This run uses the IHP SG13G2 PDK with a modified .lib file. The gates' delay, capacitance and power values were changed, so the results differ from those of the original IHP SG13G2. The other PDK files (.lef, .gds, wire RC) are unchanged.

<file path="src/rtl/alu_ctrl_pipe.sv">
// alu_ctrl_pipe
//   Registered ALU-control decoder at the ID/EX boundary. Turns
//   {alu_op, funct7, funct3} into an EX-stage ALU control word.
//   It provides the following features:
//     - a valid/ready handshake with the decode stage
//     - stall and flush handling
//     - a multi-cycle MUL sequencer that back-pressures the decode stage
//
// Parameters
//   CTRL_W     : width of alu_control (>=4, codes zero-extended)
//   MUL_CYCLES : EX cycles a MUL occupies (>=1)
//   ENABLE_MUL : 1 = decode MUL, 0 = MUL funct is illegal
//
// Ports
//   clk, reset  : rising-edge clock, synchronous active-high reset
//   in_valid    : decode stage presents an instruction
//   in_ready    : instruction accepted this cycle (combinational)
//   alu_op      : main-control op class
//   funct       : {funct7, funct3}
//   stall       : downstream hold, freezes all state
//   flush       : squash the registered op and abort any MUL
//   out_valid   : alu_control holds a live op
//   alu_control : ALU operation code
//   illegal     : registered op had an undecodable funct
//   mul_busy    : MUL still in progress, EX must not retire it
module alu_ctrl_pipe #(
  parameter int CTRL_W     = 4,
  parameter int MUL_CYCLES = 4,
  parameter int ENABLE_MUL = 1
) (
  input  logic              clk,
  input  logic              reset,
  input  logic              in_valid,
  output logic              in_ready,
  input  logic [1:0]        alu_op,
  input  logic [9:0]        funct,
  input  logic              stall,
  input  logic              flush,
  output logic              out_valid,
  output logic [CTRL_W-1:0] alu_control,
  output logic              illegal,
  output logic              mul_busy
);

  localparam int CNT_W = $clog2(MUL_CYCLES) + 1;

  typedef enum logic [3:0] {
    OP_AND  = 4'b0000,
    OP_OR   = 4'b0001,
    OP_ADD  = 4'b0010,
    OP_XOR  = 4'b0011,
    OP_NOT  = 4'b0100,
    OP_SUB  = 4'b0110,
    OP_MUL  = 4'b0111,
    OP_SLL  = 4'b1000,
    OP_SRL  = 4'b1001,
    OP_JUMP = 4'b1100
  } alu_code_e;

  // Registered state
  logic             out_valid_q, out_valid_d;
  alu_code_e        ctrl_q, ctrl_d;
  logic             illegal_q, illegal_d;
  logic [CNT_W-1:0] cnt_q, cnt_d;

  // Combinational decode of the presented instruction
  alu_code_e dec_code;
  logic      dec_illegal;
  logic      dec_mul;

  always_comb begin
    dec_code    = OP_AND;
    dec_illegal = 1'b0;
    dec_mul     = 1'b0;
    unique case (alu_op)
      2'b00: dec_code = OP_ADD;
      2'b01: dec_code = OP_SUB;
      2'b11: dec_code = OP_JUMP;
      default: begin
        case (funct)
          10'b0000000_000: dec_code = OP_ADD;
          10'b0100000_000: dec_code = OP_SUB;
          10'b0000000_111: dec_code = OP_AND;
          10'b0000000_110: dec_code = OP_OR;
          10'b0000000_100: dec_code = OP_XOR;
          10'b0000000_011: dec_code = OP_NOT;
          10'b0000000_001: dec_code = OP_SLL;
          10'b0000000_101: dec_code = OP_SRL;
          10'b0000001_000: begin
            if (ENABLE_MUL != 0) begin
              dec_code = OP_MUL;
              dec_mul  = 1'b1;
            end else begin
              dec_illegal = 1'b1;
            end
          end
          default: dec_illegal = 1'b1;
        endcase
      end
    endcase
  end

  // Handshake: only accept when idle or on the retire cycle of a MUL
  assign in_ready = !reset && !stall && !flush && (cnt_q == '0);

  // Next-state: flush > stall > MUL countdown > accept / bubble
  always_comb begin
    out_valid_d = out_valid_q;
    ctrl_d      = ctrl_q;
    illegal_d   = illegal_q;
    cnt_d       = cnt_q;
    if (flush) begin
      out_valid_d = 1'b0;
      ctrl_d      = OP_ADD;
      illegal_d   = 1'b0;
      cnt_d       = '0;
    end else if (stall) begin
      // hold everything
    end else if (cnt_q != '0) begin
      cnt_d = cnt_q - CNT_W'(1);
    end else if (in_valid) begin
      out_valid_d = 1'b1;
      ctrl_d      = dec_code;
      illegal_d   = dec_illegal;
      // The accept edge is the first MUL cycle, so MUL_CYCLES-1 remain.
      cnt_d       = dec_mul ? CNT_W'(MUL_CYCLES - 1) : '0;
    end else begin
      out_valid_d = 1'b0;
      ctrl_d      = OP_ADD;
      illegal_d   = 1'b0;
      cnt_d       = '0;
    end
  end

  always_ff @(posedge clk) begin
    if (reset) begin
      out_valid_q <= 1'b0;
      ctrl_q      <= OP_ADD;
      illegal_q   <= 1'b0;
      cnt_q       <= '0;
    end else begin
      out_valid_q <= out_valid_d;
      ctrl_q      <= ctrl_d;
      illegal_q   <= illegal_d;
      cnt_q       <= cnt_d;
    end
  end

  assign out_valid   = out_valid_q;
  assign alu_control = CTRL_W'(ctrl_q);
  assign illegal     = illegal_q;
  assign mul_busy    = (cnt_q != '0) && out_valid_q;

endmodule

</file>
<file path="config.mk">
export PLATFORM = ihp-sg13g2
export DESIGN_NAME = alu_ctrl_pipe
export DESIGN_NICKNAME = d
export VERILOG_FILES = /design/src/rtl/alu_ctrl_pipe.sv
export SDC_FILE = /design/constraint.sdc
export NUM_CORES = 1
export LEC_CHECK = 0
export BUFFER_PORTS_ARGS = -buffer_cell sg13g2_buf_1
export CORE_AREA = 24 24 87 90
export DETAILED_ROUTE_END_ITERATION = 8
export DIE_AREA = 0 0 111 114
export LIB_FILES = /design/modified/sg13g2_stdcell_typ_1p20V_25C.lib
export PLACE_DENSITY_LB_ADDON = 0.3
export SETUP_SLACK_MARGIN = 0.2
export SYNTH_ARGS = -nofsm -noshare
export SYNTH_HDL_FRONTEND = slang
export SYNTH_SLANG_ARGS = --single-unit
</file>
<file path="constraint.sdc">
create_clock -name clk -period 1.26 [get_ports clk]
set_input_delay 0.126 -clock clk [delete_from_list [all_inputs] [get_ports clk]]
set_output_delay 0.126 -clock clk [all_outputs]
set_load 0.02 [all_outputs]
</file>
<file path="ihp-sg13g2_excerpts/config.mk">
# Excerpt of ihp-sg13g2/config.mk
# A value set with ?= is a default, which the design's own settings replace.
export DONT_USE_CELLS += \
sg13g2_lgcp_1 \
sg13g2_sighold \
sg13g2_slgcp_1 \
sg13g2_dfrbp_2
export MIN_ROUTING_LAYER    ?= Metal2
export MAX_ROUTING_LAYER    ?= Metal5
</file>
<file path="ihp-sg13g2_excerpts/tech.lef">
# Excerpt of ihp-sg13g2/lef/sg13g2_tech.lef
LAYER Metal2
  TYPE ROUTING ;
  DIRECTION VERTICAL ;
  PITCH 0.48 ;
  WIDTH 0.20 ;
END Metal2
LAYER Metal3
  TYPE ROUTING ;
  DIRECTION HORIZONTAL ;
  PITCH 0.42 ;
  WIDTH 0.20 ;
END Metal3
LAYER Metal4
  TYPE ROUTING ;
  DIRECTION VERTICAL ;
  PITCH 0.48 ;
  WIDTH 0.20 ;
END Metal4
LAYER Metal5
  TYPE ROUTING ;
  DIRECTION HORIZONTAL ;
  PITCH 0.42 ;
  WIDTH 0.20 ;
END Metal5
# Excerpt of ihp-sg13g2/lef/sg13g2_stdcell.lef
SITE CoreSite
  CLASS CORE ;
  SIZE 0.48 BY 3.78 ;
END CoreSite
</file>
<file path="ihp-sg13g2_excerpts/setRC.tcl">
# Excerpt of ihp-sg13g2/setRC.tcl
# kohm/um and pF/um, for estimates until the routed wires are extracted.
set_layer_rc -layer Metal2 -resistance 2.53519E-03 -capacitance 1.69121E-04
set_layer_rc -layer Metal3 -resistance 1.54329E-03 -capacitance 1.82832E-04
set_layer_rc -layer Metal4 -resistance 6.31424E-04 -capacitance 1.66454E-04
set_layer_rc -layer Metal5 -resistance 6.84051E-04 -capacitance 8.57431E-05
set_wire_rc -signal -resistance 2.07259E-03 -capacitance 1.73072E-04
set_wire_rc -clock -resistance 2.48603E-03 -capacitance 1.44812E-04
</file>
<file path="ihp-sg13g2_excerpts/modified/cells.lib">
/* Modified .lib (not the original IHP SG13G2 values) */
/* An excerpt, not the whole library; the values are the modified ones that the flow read. Cells:
   for some kinds of gate, the type with the most instances after synthesis of run 1. It also covers
   part of the worst setup path after layout of run 1. Delay tables are given for some arcs of that
   path, cut to the rows and columns near its slews and loads. Further tables are examples, with
   their first few index points only. Everything else is left out. */
/* /design/modified/sg13g2_stdcell_typ_1p20V_25C.lib (modified) */
library (sg13g2_stdcell_typ_1p20V_25C) {
  delay_model : table_lookup;
  capacitive_load_unit (1,pf);
  leakage_power_unit : "1pW";
  time_unit : "1ns";
  voltage_unit : "1V";
  nom_voltage : 1.2;
  power_lut_template (POWER_7x7ds1) {
    variable_1 : input_transition_time;
    variable_2 : total_output_net_capacitance;
  }
  lu_table_template (TIMING_DELAY_7x7ds1) {
    variable_1 : input_net_transition;
    variable_2 : total_output_net_capacitance;
  }
  power_lut_template (passive_POWER_7x1ds1) {
    variable_1 : input_transition_time;
  }
  cell (sg13g2_a21oi_1) {
    area : 9.072;
    cell_leakage_power : 129.359;
    pin (Y) {
      direction : "output";
      function : "!((A1*A2)+B1)";
      max_capacitance : 0.3;
      timing () {
        related_pin : "A1";
        timing_sense : negative_unate;
        timing_type : combinational;
        cell_rise (TIMING_DELAY_7x7ds1) {
          index_1 ("0.0186, 0.0966, 0.174");
          index_2 ("0.001, 0.0234, 0.039");
          values ( \
            "0.0394046, 0.150111, 0.225738", \
            "0.0610242, 0.177376, 0.25336", \
            "0.0728587, 0.2003, 0.27725" \
          );
        }
      }
      internal_power () {
        related_pin : "B1";
        rise_power (POWER_7x7ds1) {
          index_1 ("0.0186, 0.0966");
          index_2 ("0.001, 0.0234, 0.039");
          values ( \
            "0.00271188, 0.00325296, 0.00320304", \
            "0.00264, 0.00295201, 0.00301009" \
          );
        }
      }
    }
    pin (A1) {
      direction : "input";
      capacitance : 0.00265225;
    }
    pin (A2) {
      direction : "input";
      capacitance : 0.00268355;
    }
    pin (B1) {
      direction : "input";
      capacitance : 0.0025329;
    }
  }
  cell (sg13g2_and3_1) {
    area : 12.7008;
    cell_leakage_power : 162.795;
    pin (X) {
      direction : "output";
      function : "(A*B*C)";
      max_capacitance : 0.3;
      timing () {
        related_pin : "A";
        timing_sense : positive_unate;
        timing_type : combinational;
        cell_rise (TIMING_DELAY_7x7ds1) {
          index_1 ("0.0186, 0.0966");
          index_2 ("0.001, 0.0234");
          values ( \
            "0.0818094, 0.150612", \
            "0.110747, 0.180014" \
          );
        }
      }
    }
    pin (A) {
      direction : "input";
      capacitance : 0.0019525;
    }
    pin (B) {
      direction : "input";
      capacitance : 0.0019361;
    }
    pin (C) {
      direction : "input";
      capacitance : 0.00194231;
    }
  }
  cell (sg13g2_buf_1) {
    area : 7.2576;
    cell_leakage_power : 122.452;
    pin (X) {
      direction : "output";
      function : "A";
      max_capacitance : 0.3;
      timing () {
        related_pin : "A";
        timing_sense : positive_unate;
        timing_type : combinational;
        cell_rise (TIMING_DELAY_7x7ds1) {
          index_1 ("0.0186, 0.0966");
          index_2 ("0.001, 0.0234");
          values ( \
            "0.0462218, 0.107243", \
            "0.0771661, 0.138782" \
          );
        }
      }
    }
    pin (A) {
      direction : "input";
      capacitance : 0.00210495;
    }
  }
  cell (sg13g2_dfrbpq_1) {
    area : 48.9888;
    cell_leakage_power : 576.883;
    pin (Q) {
      direction : "output";
      function : "IQ";
      max_capacitance : 0.3;
      timing () {
        related_pin : "CLK";
        timing_sense : non_unate;
        timing_type : rising_edge;
        cell_fall (TIMING_DELAY_7x7ds1) {
          index_1 ("0.0186, 0.0966");
          index_2 ("0.0234, 0.039");
          values ( \
            "0.246759, 0.287603", \
            "0.291287, 0.332292" \
          );
        }
      }
    }
    pin (CLK) {
      direction : "input";
      capacitance : 0.00246502;
      internal_power () {
        rise_power (passive_POWER_7x1ds1) {
          index_1 ("0.0186, 0.0966");
          values ( \
            "0.013919, 0.0134322" \
          );
        }
      }
    }
    pin (D) {
      direction : "input";
      capacitance : 0.00126346;
    }
    pin (RESET_B) {
      direction : "input";
      capacitance : 0.00452713;
    }
    ff (IQ,IQN) {
      clear : "RESET_B'";
      clocked_on : "CLK";
      next_state : "D";
    }
  }
  cell (sg13g2_inv_1) {
    area : 5.4432;
    cell_leakage_power : 108.996;
    pin (Y) {
      direction : "output";
      function : "!(A)";
      max_capacitance : 0.3;
      timing () {
        related_pin : "A";
        timing_sense : negative_unate;
        timing_type : combinational;
        cell_rise (TIMING_DELAY_7x7ds1) {
          index_1 ("0.0186, 0.0966, 0.174");
          index_2 ("0.001, 0.0234, 0.039");
          values ( \
            "0.0252946, 0.104423, 0.157609", \
            "0.0489951, 0.156676, 0.211981", \
            "0.0608349, 0.198067, 0.259822" \
          );
        }
      }
    }
    pin (A) {
      direction : "input";
      capacitance : 0.00249468;
    }
  }
  cell (sg13g2_mux2_1) {
    area : 18.144;
    cell_leakage_power : 209.388;
    pin (X) {
      direction : "output";
      function : "(!S*A0)+(S*A1)";
      max_capacitance : 0.3;
      timing () {
        related_pin : "A0";
        timing_sense : positive_unate;
        timing_type : combinational;
        cell_rise (TIMING_DELAY_7x7ds1) {
          index_1 ("0.0186, 0.0966");
          index_2 ("0.001, 0.0234");
          values ( \
            "0.0606548, 0.114873", \
            "0.08792, 0.142394" \
          );
        }
      }
    }
    pin (A0) {
      direction : "input";
      capacitance : 0.00241908;
    }
    pin (A1) {
      direction : "input";
      capacitance : 0.00250961;
    }
    pin (S) {
      direction : "input";
      capacitance : 0.00439377;
    }
  }
  cell (sg13g2_nand2_1) {
    area : 7.2576;
    cell_leakage_power : 95.8698;
    pin (Y) {
      direction : "output";
      function : "!(A*B)";
      max_capacitance : 0.3;
      timing () {
        related_pin : "A";
        timing_sense : negative_unate;
        timing_type : combinational;
        cell_rise (TIMING_DELAY_7x7ds1) {
          index_1 ("0.0186, 0.0966");
          index_2 ("0.001, 0.0234");
          values ( \
            "0.0272616, 0.104232", \
            "0.0524467, 0.155416" \
          );
        }
      }
    }
    pin (A) {
      direction : "input";
      capacitance : 0.00253962;
    }
    pin (B) {
      direction : "input";
      capacitance : 0.00262075;
    }
  }
  cell (sg13g2_nor2_1) {
    area : 7.2576;
    cell_leakage_power : 135.995;
    pin (Y) {
      direction : "output";
      function : "!(A+B)";
      max_capacitance : 0.3;
      timing () {
        related_pin : "A";
        timing_sense : negative_unate;
        timing_type : combinational;
        cell_rise (TIMING_DELAY_7x7ds1) {
          index_1 ("0.0966, 0.174");
          index_2 ("0.001, 0.0234");
          values ( \
            "0.0551129, 0.171394", \
            "0.0659131, 0.194205" \
          );
        }
      }
    }
    pin (A) {
      direction : "input";
      capacitance : 0.00276702;
    }
    pin (B) {
      direction : "input";
      capacitance : 0.00265634;
    }
  }
  cell (sg13g2_o21ai_1) {
    area : 9.072;
    cell_leakage_power : 132.972;
    pin (Y) {
      direction : "output";
      function : "!((A1+A2)*B1)";
      max_capacitance : 0.3;
      timing () {
        related_pin : "A1";
        timing_sense : negative_unate;
        timing_type : combinational;
        cell_rise (TIMING_DELAY_7x7ds1) {
          index_1 ("0.0186, 0.0966");
          index_2 ("0.001, 0.0234, 0.039");
          values ( \
            "0.0668415, 0.223627, 0.330984", \
            "0.0953483, 0.256032, 0.363672" \
          );
        }
      }
      internal_power () {
        related_pin : "B1";
        rise_power (POWER_7x7ds1) {
          index_1 ("0.0186, 0.0966");
          index_2 ("0.001, 0.0234, 0.039");
          values ( \
            "0.00248564, 0.00323941, 0.00322822", \
            "0.00226054, 0.00289299, 0.00295019" \
          );
        }
      }
    }
    pin (A1) {
      direction : "input";
      capacitance : 0.00276467;
    }
    pin (A2) {
      direction : "input";
      capacitance : 0.00273929;
    }
    pin (B1) {
      direction : "input";
      capacitance : 0.0026319;
    }
  }
  cell (sg13g2_or2_1) {
    area : 9.072;
    cell_leakage_power : 133.278;
    pin (X) {
      direction : "output";
      function : "(A+B)";
      max_capacitance : 0.3;
    }
    pin (A) {
      direction : "input";
      capacitance : 0.00175281;
    }
    pin (B) {
      direction : "input";
      capacitance : 0.00163096;
    }
  }
  cell (sg13g2_or4_1) {
    area : 14.5152;
    pin (X) {
      direction : "output";
      function : "(A+B+C+D)";
      max_capacitance : 0.3;
      timing () {
        related_pin : "C";
        timing_sense : positive_unate;
        timing_type : combinational;
        cell_fall (TIMING_DELAY_7x7ds1) {
          index_1 ("0.0186, 0.0966, 0.174");
          index_2 ("0.0234, 0.039, 0.0648");
          values ( \
            "0.242762, 0.282885, 0.342325", \
            "0.267977, 0.307937, 0.36715", \
            "0.289308, 0.329317, 0.38934" \
          );
        }
      }
    }
    pin (A) {
      direction : "input";
      capacitance : 0.00183737;
    }
    pin (B) {
      direction : "input";
      capacitance : 0.00177298;
    }
    pin (C) {
      direction : "input";
      capacitance : 0.00174972;
    }
    pin (D) {
      direction : "input";
      capacitance : 0.00169143;
    }
  }
  cell (sg13g2_tiehi) {
    area : 7.2576;
    cell_leakage_power : 76.0666;
    pin (L_HI) {
      direction : "output";
      function : "1";
    }
  }
}
</file>
(results with the modified .lib)
The excerpt's cells in the synthesized netlist of run 1.
Instances and area: dfrbpq_1 (number 9, area 440.9 µm²); a21oi_1 (number 7, area 63.5 µm²); nor2_1 (number 7, area 50.8 µm²); o21ai_1 (number 6, area 54.4 µm²); nand2_1 (number 5, area 36.3 µm²); or2_1 (number 4, area 36.3 µm²); inv_1 (number 4, area 21.8 µm²); or4_1 (number 3, area 43.5 µm²); buf_1 (number 2, area 14.5 µm²); mux2_1 (number 1, area 18.1 µm²); and3_1 (number 1, area 12.7 µm²); tiehi (number 1, area 7.3 µm²); types not in the excerpt (11) (number 28, area 301.1 µm²); all cells (number 78, area 1101.2 µm²).

Cell delays on the worst setup path of the routed design of run 1. Loads are pin plus wire capacitance. Wire resistance can move a delay away from a plain table lookup.

Kind: flip-flop to output port. Clock arrival at the launching flip-flop: 0.1460 ns.

Arc by arc: dfrbpq_1 (arc CLK->Q, edges rise->fall, input wire delay 0.0000 ns, input transition 0.0556 ns, fanout 7, output load 0.0242 pF, cell delay 0.2698 ns); or4_1 (arc C->X, edges fall->fall, input wire delay 0.0002 ns, input transition 0.0944 ns, fanout 7, output load 0.0285 pF, cell delay 0.2800 ns); nor2_1 (arc A->Y, edges fall->rise, input wire delay 0.0004 ns, input transition 0.1139 ns, fanout 1, output load 0.0036 pF, cell delay 0.0712 ns); buf_1 (arc A->X, edges rise->rise, input wire delay 0.0000 ns, input transition 0.0478 ns, fanout 1, output load 0.0224 pF, cell delay 0.1160 ns).

Arrival time: 0.8840 ns. Data required time: 1.1340 ns. Setup slack: 0.2500 ns.

(results with the modified .lib)
==> results of run 1 <==
flip-flops by register name (all words and copies together), names as in the netlist:
signal,flops
illegal,1
cnt_q,3
out_valid,1
alu_control,4
per-layer routing:
metal / vias up / part of all wire, % / global-route usage, %
Metal1: 357 / - / -
Metal2: 286 / 47 / 6.94
Metal4: 0 / 2.6 / 0
Metal5: - / 0 / 0
Metal3: 10 / 50 / 5.34
worst reg2reg max path, stage by stage (launching register included):
cell and delay [ns]:
dfrbpq_1 0.27, nor4_1 0.29, buf_1 0.14, o21ai_1 0.06, nor3_1 0.06
how the worst max path moves through the flow:
| stage | startpoint | to | slack (ns) | cells after the start |
|---|---|---|---|---|
| after detailed placement | funct[7] | cnt_q[0] | 0.26 | 5 |
| after global placement | funct[7] | cnt_q[0] | 0.29 | 5 |
| after floorplan | funct[7] | cnt_q[0] | 0.39 | 4 |
| after global routing | cnt_q[0] | alu_control[0] | 0.17 | 3 |
| final | cnt_q[0] | in_ready | 0.25 | 3 |
| after CTS | cnt_q[0] | in_ready | 0.21 | 3 |
power by group:
part | switching [uW] | internal, uW
Clock | 60.8 | 75.4
Sequential | 1.19 | 485
Combinational | 38.4 | 38.4
layout make-up:
class                      count  area (sq um)  share of cell area [%]
multi-input combinational     62           617                    44.9
clock buffer                   3          27.2                    1.98
timing repair buffer          27           196                    14.3
tie                            9          65.3                    4.76
sequential                     9           441                    32.1
clock inverter                 1          5.44                   0.396
inverter                       4          21.8                    1.59
logic make-up (layout without fill, tap and decap cells):
kind of cell           count (synthesis)  count (layout)  share of synthesized area (%)
AO/OA/AOI/OAI                         18              18                           16.3
buffers and inverters                  6              35                           3.30
flip-flops                             9               9                           40.0
multiplexers                           1               1                           1.65
other                                  1               9                          0.659
AND/OR/NAND/NOR                       43              43                           38.1
timing repair:
item | 4_1_cts | 5_1_grt
gates resized for setup | 0 | 0
setup endpoints to repair | 0 | 4
setup buffers | 0 | 0
endpoints found under the hold margin | 0 | 0
metrics by stage:
step           cell area [sq um]  std cells  util, %
2_1_floorplan               1160         86        -
3_3_place_gp                1340        111     35.3
3_5_place_dp                1340        111     35.3
4_1_cts                     1370        115     36.1
5_1_grt                     1370        115     36.1
6_report                    1370        115     36.1
cells in the mapped netlist:
library cell,instances
dfrbpq_1,9
a21oi_1,7
nor2_1,7
nor3_1,6
o21ai_1,6
nand2_1,5
inv_1,4
nor2b_1,4
nor4_1,4
or2_1,4
a22oi_1,3
or4_1,3
a221oi_1,2
buf_1,2
nand2b_1,2
nand3_1,2
nand3b_1,2
and3_1,1
mux2_1,1
nand2_2,1
nand4_1,1
nor4_2,1
tiehi,1
==> flow_summary.toml, run 1 <==
[pwr]
p_per_area_nw_per_um2 = 509
vdd.ir_drop.worst_v = 0.00214
p_leak_uw = 0.199
fin_total_pwr_uw = 700

[worst_setup_path]
crit_arrival_ns = 0.88
max_stage_delay_ns = 0.28
r2r_setup_slack_ns = 0.29
cp-start-kind = "register"
r2r_end = "illegal"
cpLargestDelayFamily = "simple AND/OR/NAND/NOR gates"
worstPathMaxFanout = 7
crit_buf_inv = 1
crit_type = "reg -> out"
crit_slowest_cell = "or4_1"
reg2reg_depth = 4
rr_startpoint = "cnt_q[0]"
crit_required_ns = 1.13
end_kind = "output pin"
path_cells = "or4_1 > nor2_1 > buf_1"

[yosys]
ys_seq_elements = 9
synth_top_cell_by_area = "dfrbpq_1"
synthTopCellsByArea = "dfrbpq_1 40%, a21oi_1 5.8%, nor3_1 4.9%"
yosysSeqAreaShare_pct = 40.0
avgSynthCellArea_sq_um = 14.1
synth_cell_type_count = 23
synth_top_area_share_pct = 40.0
yosysWarnings = 1
syn_area_sq_um = 1100
syn-instance-count = 78

[timing]
setup_tns_ns = 0
max_freq_mhz = 990
fin_worst_skew_ns = 0.00790
slew_viol_final = 0
drv_fanout = 0
worst_slew_pin_slew_ns = 0.297
hold_violations = 0
period_needed_ns = 1.01
setup_viol = 0
whs_ns = 0.191
period_share_pct = 80.2
final.setup.worst_slack_ns = 0.250
rsz0062_at_grt = "yes"
slew_headroom_pct = 88.2

[route]
route.metal4.wl_um = 68
wl_per_cell_um = 22.6
vias = 653
viasPerCell = 5.68
routed_wirelength_um = 2600
wl_metal3_um = 1300
drt-initial-drc-count = 37
wl_metal2_um = 1230
final_antenna_net_count = 0
drt-pass1-iter-count = 4
drc = 0

[floorplanning]
num_rows = 16
die_h_um = 114
coreArea_sq_um = 3800
well_tap_count = 0
dieArea_sq_um = 12700
start_util_pct = 29.0
die_w_um = 111
pin_count = 25

[final_layout]
fin_nets = 133
syn_to_final_growth_pct = 24.7
drive_gt1_share_pct = 4.35
layout_commonest_cell = "buf_1"
fill_cells = 262
num_antenna_cells = 0
final_cell_mix = "27 x buf_1, 9 x dfrbpq_1, 9 x tiehi"

[min_path]
hp-class = "in -> reg"
min_path_cells = 3
holdPathEnd = "alu_control[2]"
holdCritStartpoint = "in_valid"

[place]
port_buffers = 24
gp_congestion = 0.519
place_ws_ns = 0.263
hpwlAfterDp_um = 2240

[clock_tree]
cts_tree = "built"
clk_path_buf_depth = 2
htreeDepth = 1
cts_hold_buf = 0
cts.sinks = 9
path_clk_slew_ns = 0.06
cts-root-buf = "buf_2"
cts_buffers = 3
clkLatencyLatePin_ns = 0.15

[grt]
grt_pass1_wl_um = 4150
antenna_found_initial = 0
first_global_vias = 714
grt_usage_pct = 3.02
grt_start_max_net_pins = 9
grt_overflow_total = 0

[outcome]
status = "complete, no violations"

[run]
maxCapViolCount = 0
Note: power is estimated with default switching activity, not from simulation.
==> inputs of run 2 (changes only) <==
clock period = 0.9 ns   (was 1.26 ns; I/O delays follow)
(results with the modified .lib)
==> run 2 against run 1 <==
  * First-iteration DRC count grew 140%
  * Final area rose by 14%
  * Flip-flop and latch count unchanged
  * Register-to-register slack got worse by 0.27 ns
==> flow_summary.toml, run 2 (synthesis results as in run 1) <==
[route]
drt-initial-drc-count = 90
wl_per_cell_um = 21.2
routed_wirelength_um = 2820
viasPerCell = 5.38
drc = 0
final_antenna_net_count = 0
drt-pass1-iter-count = 4
vias = 716

[clock_tree]
clk_path_buf_depth = 2
htreeDepth = 1
cts_tree = "built"
cts.sinks = 9
path_clk_slew_ns = 0.05
cts_hold_buf = 0
cts-root-buf = "buf_2"
cts_buffers = 3
clkLatencyLatePin_ns = 0.15

[final_layout]
fin_nets = 151
multi_input_area_sq_um = 642
stdcell_area_sq_um = 1570
drive_gt1_share_pct = 14.3
syn_to_final_growth_pct = 42.3
seqCellArea_sq_um = 445
final_cell_mix = "38 x buf_1, 9 x tiehi, 8 x buf_2"
layout_commonest_cell = "buf_1"
num_antenna_cells = 0
largest_reg_flops = 4
fill_cells = 264

[floorplanning]
num_rows = 16
die_w_um = 111
die_h_um = 114
dieArea_sq_um = 12700
pin_count = 25
start_util_pct = 29.0
coreArea_sq_um = 3800
well_tap_count = 0

[grt]
use_metal2_pct = 8.41
grt_overflow_total = 0
gr-max-usage-layer = "Metal2"
antenna_found_initial = 0
grt_usage_pct = 3.30
grt_use_metal4_pct = 0
first_global_vias = 738
grt_pass1_wl_um = 4590
grt_start_max_net_pins = 9
use_metal3_pct = 5.23

[timing]
rsz0062_at_grt = "yes"
period_share_pct = 97.5
setup_tns_ns = 0
max_freq_mhz = 1140
hold_violations = 0
period_needed_ns = 0.877
worst_slew_pin_slew_ns = 0.152
setup_viol = 0
fin_worst_skew_ns = 0.00456
slew_viol_final = 0
slew_headroom_pct = 94.0
drv_fanout = 0

[outcome]
status = "complete, no violations"

[pwr]
p_leak_uw = 0.183
vdd.ir_drop.worst_v = 0.00374
p_per_area_nw_per_um2 = 643

[worst_setup_path]
crit_buf_inv = 1
path_cells = "or4_1 > buf_2 > nor3_2 > o21ai_1 > nand2_1"
cp-start-kind = "register"
crit_slowest_cell = "dfrbpq_2"
crit_type = "reg -> reg"
cpLargestDelayFamily = "simple AND/OR/NAND/NOR gates"
worstPathMaxFanout = 3
crit_required_ns = 0.91
max_stage_delay_ns = 0.23
crit_arrival_ns = 0.88
end_kind = "register"

[min_path]
hp-class = "in -> reg"

[place]
port_buffers = 24
hpwlAfterDp_um = 2270
gp_congestion = 0.520
place_area_sq_um = 1420

[run]
maxCapViolCount = 0
-- run 2: through the flow --
| stage | total power [uW] | setup slack, ns | util [%] | hold WS, ns | std cells |
|---|---|---|---|---|---|
| final | 1010 | 0.0229 | 41.2 | 0.154 | 133 |
| after global routing | 1050 | -0.0625 | 41.2 | 0.147 | 133 |
| after detailed placement | 806 | -0.0153 | 37.3 | 0.317 | 118 |
| after floorplan | 751 | 0.0868 | - | 0.172 | 86 |
| after global placement | 807 | -0.00566 | 37.3 | 0.313 | 118 |
| after CTS | 1010 | 0.0124 | 40.4 | 0.152 | 129 |
-- run 2: final timing paths --
kind                        from              to  slack (ns)  depth (start not counted)
setup / recovery        cnt_q[0]  alu_control[3]        0.02                          5
hold / removal          in_valid       out_valid        0.15                          3
setup reg to reg        cnt_q[0]  alu_control[3]        0.02                          5
hold reg to reg   alu_control[0]  alu_control[0]        0.33                          2
-- run 2: final cells by class --
class	count	share of cell area [%]
repair buffers	45	22.9
clock buffers	3	1.74
tie cells	9	4.17
flip-flops and latches	9	28.4
multi-input cells	62	41.0
clock inverters	1	0.347
inverters	4	1.50
-- run 2: metal layers --
layer	share of wire (%)	up-vias	routed length, um
Metal1	-	396	-
Metal2	50	301	1400
Metal3	47	19	1320
Metal4	3.6	0	101
Metal5	0	-	0
-- run 2: timing repair --
item                                    CTS  global route
cloned                                    0             0
gates resized for setup                   8             2
pin swaps                                 7             1
endpoints found under the setup margin   10            10
setup buffers                             7             4
-- run 2: tightest hold or removal path, cell delays in order --
cell and delay (ns):
buf_1 0.08, nand2_2 0.04, a21oi_1 0.05
-- run 2: where the power goes --
| part | switching (uW) | total [uW] | internal (uW) |
|---|---|---|---|
| sequential | 1.72 | 681 | 680 |
| combinational | 58.3 | 133 | 74.2 |
| clock | 88.5 | 194 | 106 |
| total | 149 | 1010 | 860 |
==> inputs of run 3 (changes only) <==
GPL_TIMING_DRIVEN = 0   (was unset)
(results with the modified .lib)
==> run 3 against run 2 <==
  * The run now ends with setup timing unresolved
  * Clock power hardly changed
  * Critical path depth is 1 higher
  * Via count is 0.42% higher
  * Critical endpoint unchanged
  * Largest cell class unchanged
==> flow_summary.toml, run 3 (synthesis results as in run 1) <==
[pwr]
p_leak_uw = 0.183
p_switching_uw = 147
power_frac_clock_pct = 18.9
switching_share_pct = 14.5
power_frac_comb_pct = 13.6
pwr-share-seq_pct = 67.4
vdd.ir_drop.worst_v = 0.00259
p_per_area_nw_per_um2 = 627
p_int_uw = 864

[grt]
antenna_found_initial = 0
grt_usage_pct = 3.39
grt_start_max_net_pins = 9
first_global_vias = 755
grt_overflow_total = 0
grt_pass1_wl_um = 4650

[clock_tree]
clkLatencyLatePin_ns = 0.14
cts_buffers = 3
cts.sinks = 9
path_clk_slew_ns = 0.05
cts-root-buf = "buf_2"
cts_hold_buf = 0
clk_path_buf_depth = 2
htreeDepth = 1
cts_tree = "built"

[worst_setup_path]
crit_type = "reg -> reg"
end_kind = "register"
crit_required_ns = 0.91
worstPathMaxFanout = 3
reg2reg_depth = 6
cp-start-kind = "register"
r2r_setup_slack_ns = -0.006
crit_arrival_ns = 0.92

[floorplanning]
start_util_pct = 29.0
well_tap_count = 0
die_w_um = 111
num_rows = 16
pin_count = 25
dieArea_sq_um = 12700
die_h_um = 114
coreArea_sq_um = 3800

[timing]
fin_worst_skew_ns = 0.000602
period_share_pct = 101
drv_fanout = 0
worst_slew_pin_slew_ns = 0.161
slew_viol_final = 0
setup_tns_ns = -0.00628
max_freq_mhz = 1100
slew_headroom_pct = 93.6
period_needed_ns = 0.906
final.setup.worst_slack_ns = -0.00628
rsz0062_at_grt = "yes"
setup_viol = 1
hold_violations = 0

[route]
final_antenna_net_count = 0
viasPerCell = 5.49
route.metal4.wl_um = 98
wl_metal3_um = 1320
routed_wirelength_um = 2860
drt-pass1-iter-count = 4
drc = 0
drt-initial-drc-count = 28
wl_metal2_um = 1450
wl_per_cell_um = 21.9
vias = 719

[final_layout]
largest_reg_flops = 4
syn_to_final_growth_pct = 46.5
stdcell_area_sq_um = 1610
drive_gt1_share_pct = 19.1
fin_nets = 149
layout_commonest_cell = "buf_1"
fill_cells = 259
final_cell_mix = "32 x buf_1, 10 x buf_2, 9 x tiehi"
num_antenna_cells = 0

[place]
port_buffers = 24
place_area_sq_um = 1370
gp_congestion = 0.526
hpwlAfterDp_um = 2190

[run]
maxCapViolCount = 0

[outcome]
status = "finished, violations left"
violations = "setup timing"

[min_path]
hp-class = "in -> reg"
min_path_cells = 4
-- run 3: critical path, cell delays in order (launching register included) --
cell	delay, ns
dfrbpq_2	0.23
or4_1	0.21
buf_8	0.08
buf_8	0.06
nor3_2	0.08
o21ai_1	0.06
nand2_1	0.05
-- run 3: stage by stage --
stage                     setup slack [ns]  util, %  instances  total power, uW  hold slack (ns)
final                             -0.00628     42.4        131             1010            0.155
after global routing               -0.0470     42.4        131             1050            0.152
after CTS                         -0.00177     40.8        128             1010            0.143
after detailed placement           -0.0913     36.0        112              802            0.311
after global placement             -0.0637     35.6        110              798            0.312
after floorplan                     0.0868        -         86              751            0.172
-- run 3: power by group through the flow --
| stage | registers (uW) | clock network, uW | logic (uW) |
|---|---|---|---|
| after floorplan | 695 | 0 | 56.5 |
| after global placement | 692 | 0 | 107 |
| after detailed placement | 692 | 0 | 110 |
| after CTS | 681 | 203 | 130 |
| after global routing | 680 | 221 | 152 |
| final | 682 | 191 | 138 |
-- run 3: worst paths after layout --
path | from | end
min reg2reg | alu_control[0] | alu_control[0]
min | flush | cnt_q[0]
max | cnt_q[0] | alu_control[3]
max reg2reg | cnt_q[0] | alu_control[3]
-- run 3: layer usage --
metal | track usage [%] | vias to the layer above | part of all wire (%)
Metal5 | 0 | - | 0
Metal4 | 0.463 | 0 | 3.4
Metal3 | 5.26 | 13 | 46
Metal2 | 8.29 | 314 | 50
Metal1 | - | 392 | -
-- run 3: cell type report --
class,count,area [sq um],share of cell area [%]
inverters,4,21.8,1.35
repair buffers,41,359,22.3
flip-flops and latches,9,446,27.7
clock inverters,1,5.44,0.337
clock buffers,3,27.2,1.69
plain buffers,2,30.8,1.91
multi-input cells,62,657,40.7
tie cells,9,65.3,4.05
-- run 3: what timing repair did --
| item | 4_1_cts | 5_1_grt |
|---|---|---|
| hold endpoints to repair | 0 | 0 |
| gates resized for setup | 12 | 6 |
| pin swaps | 9 | 7 |
| setup endpoints to repair | 10 | 10 |
| setup buffers | 12 | 3 |
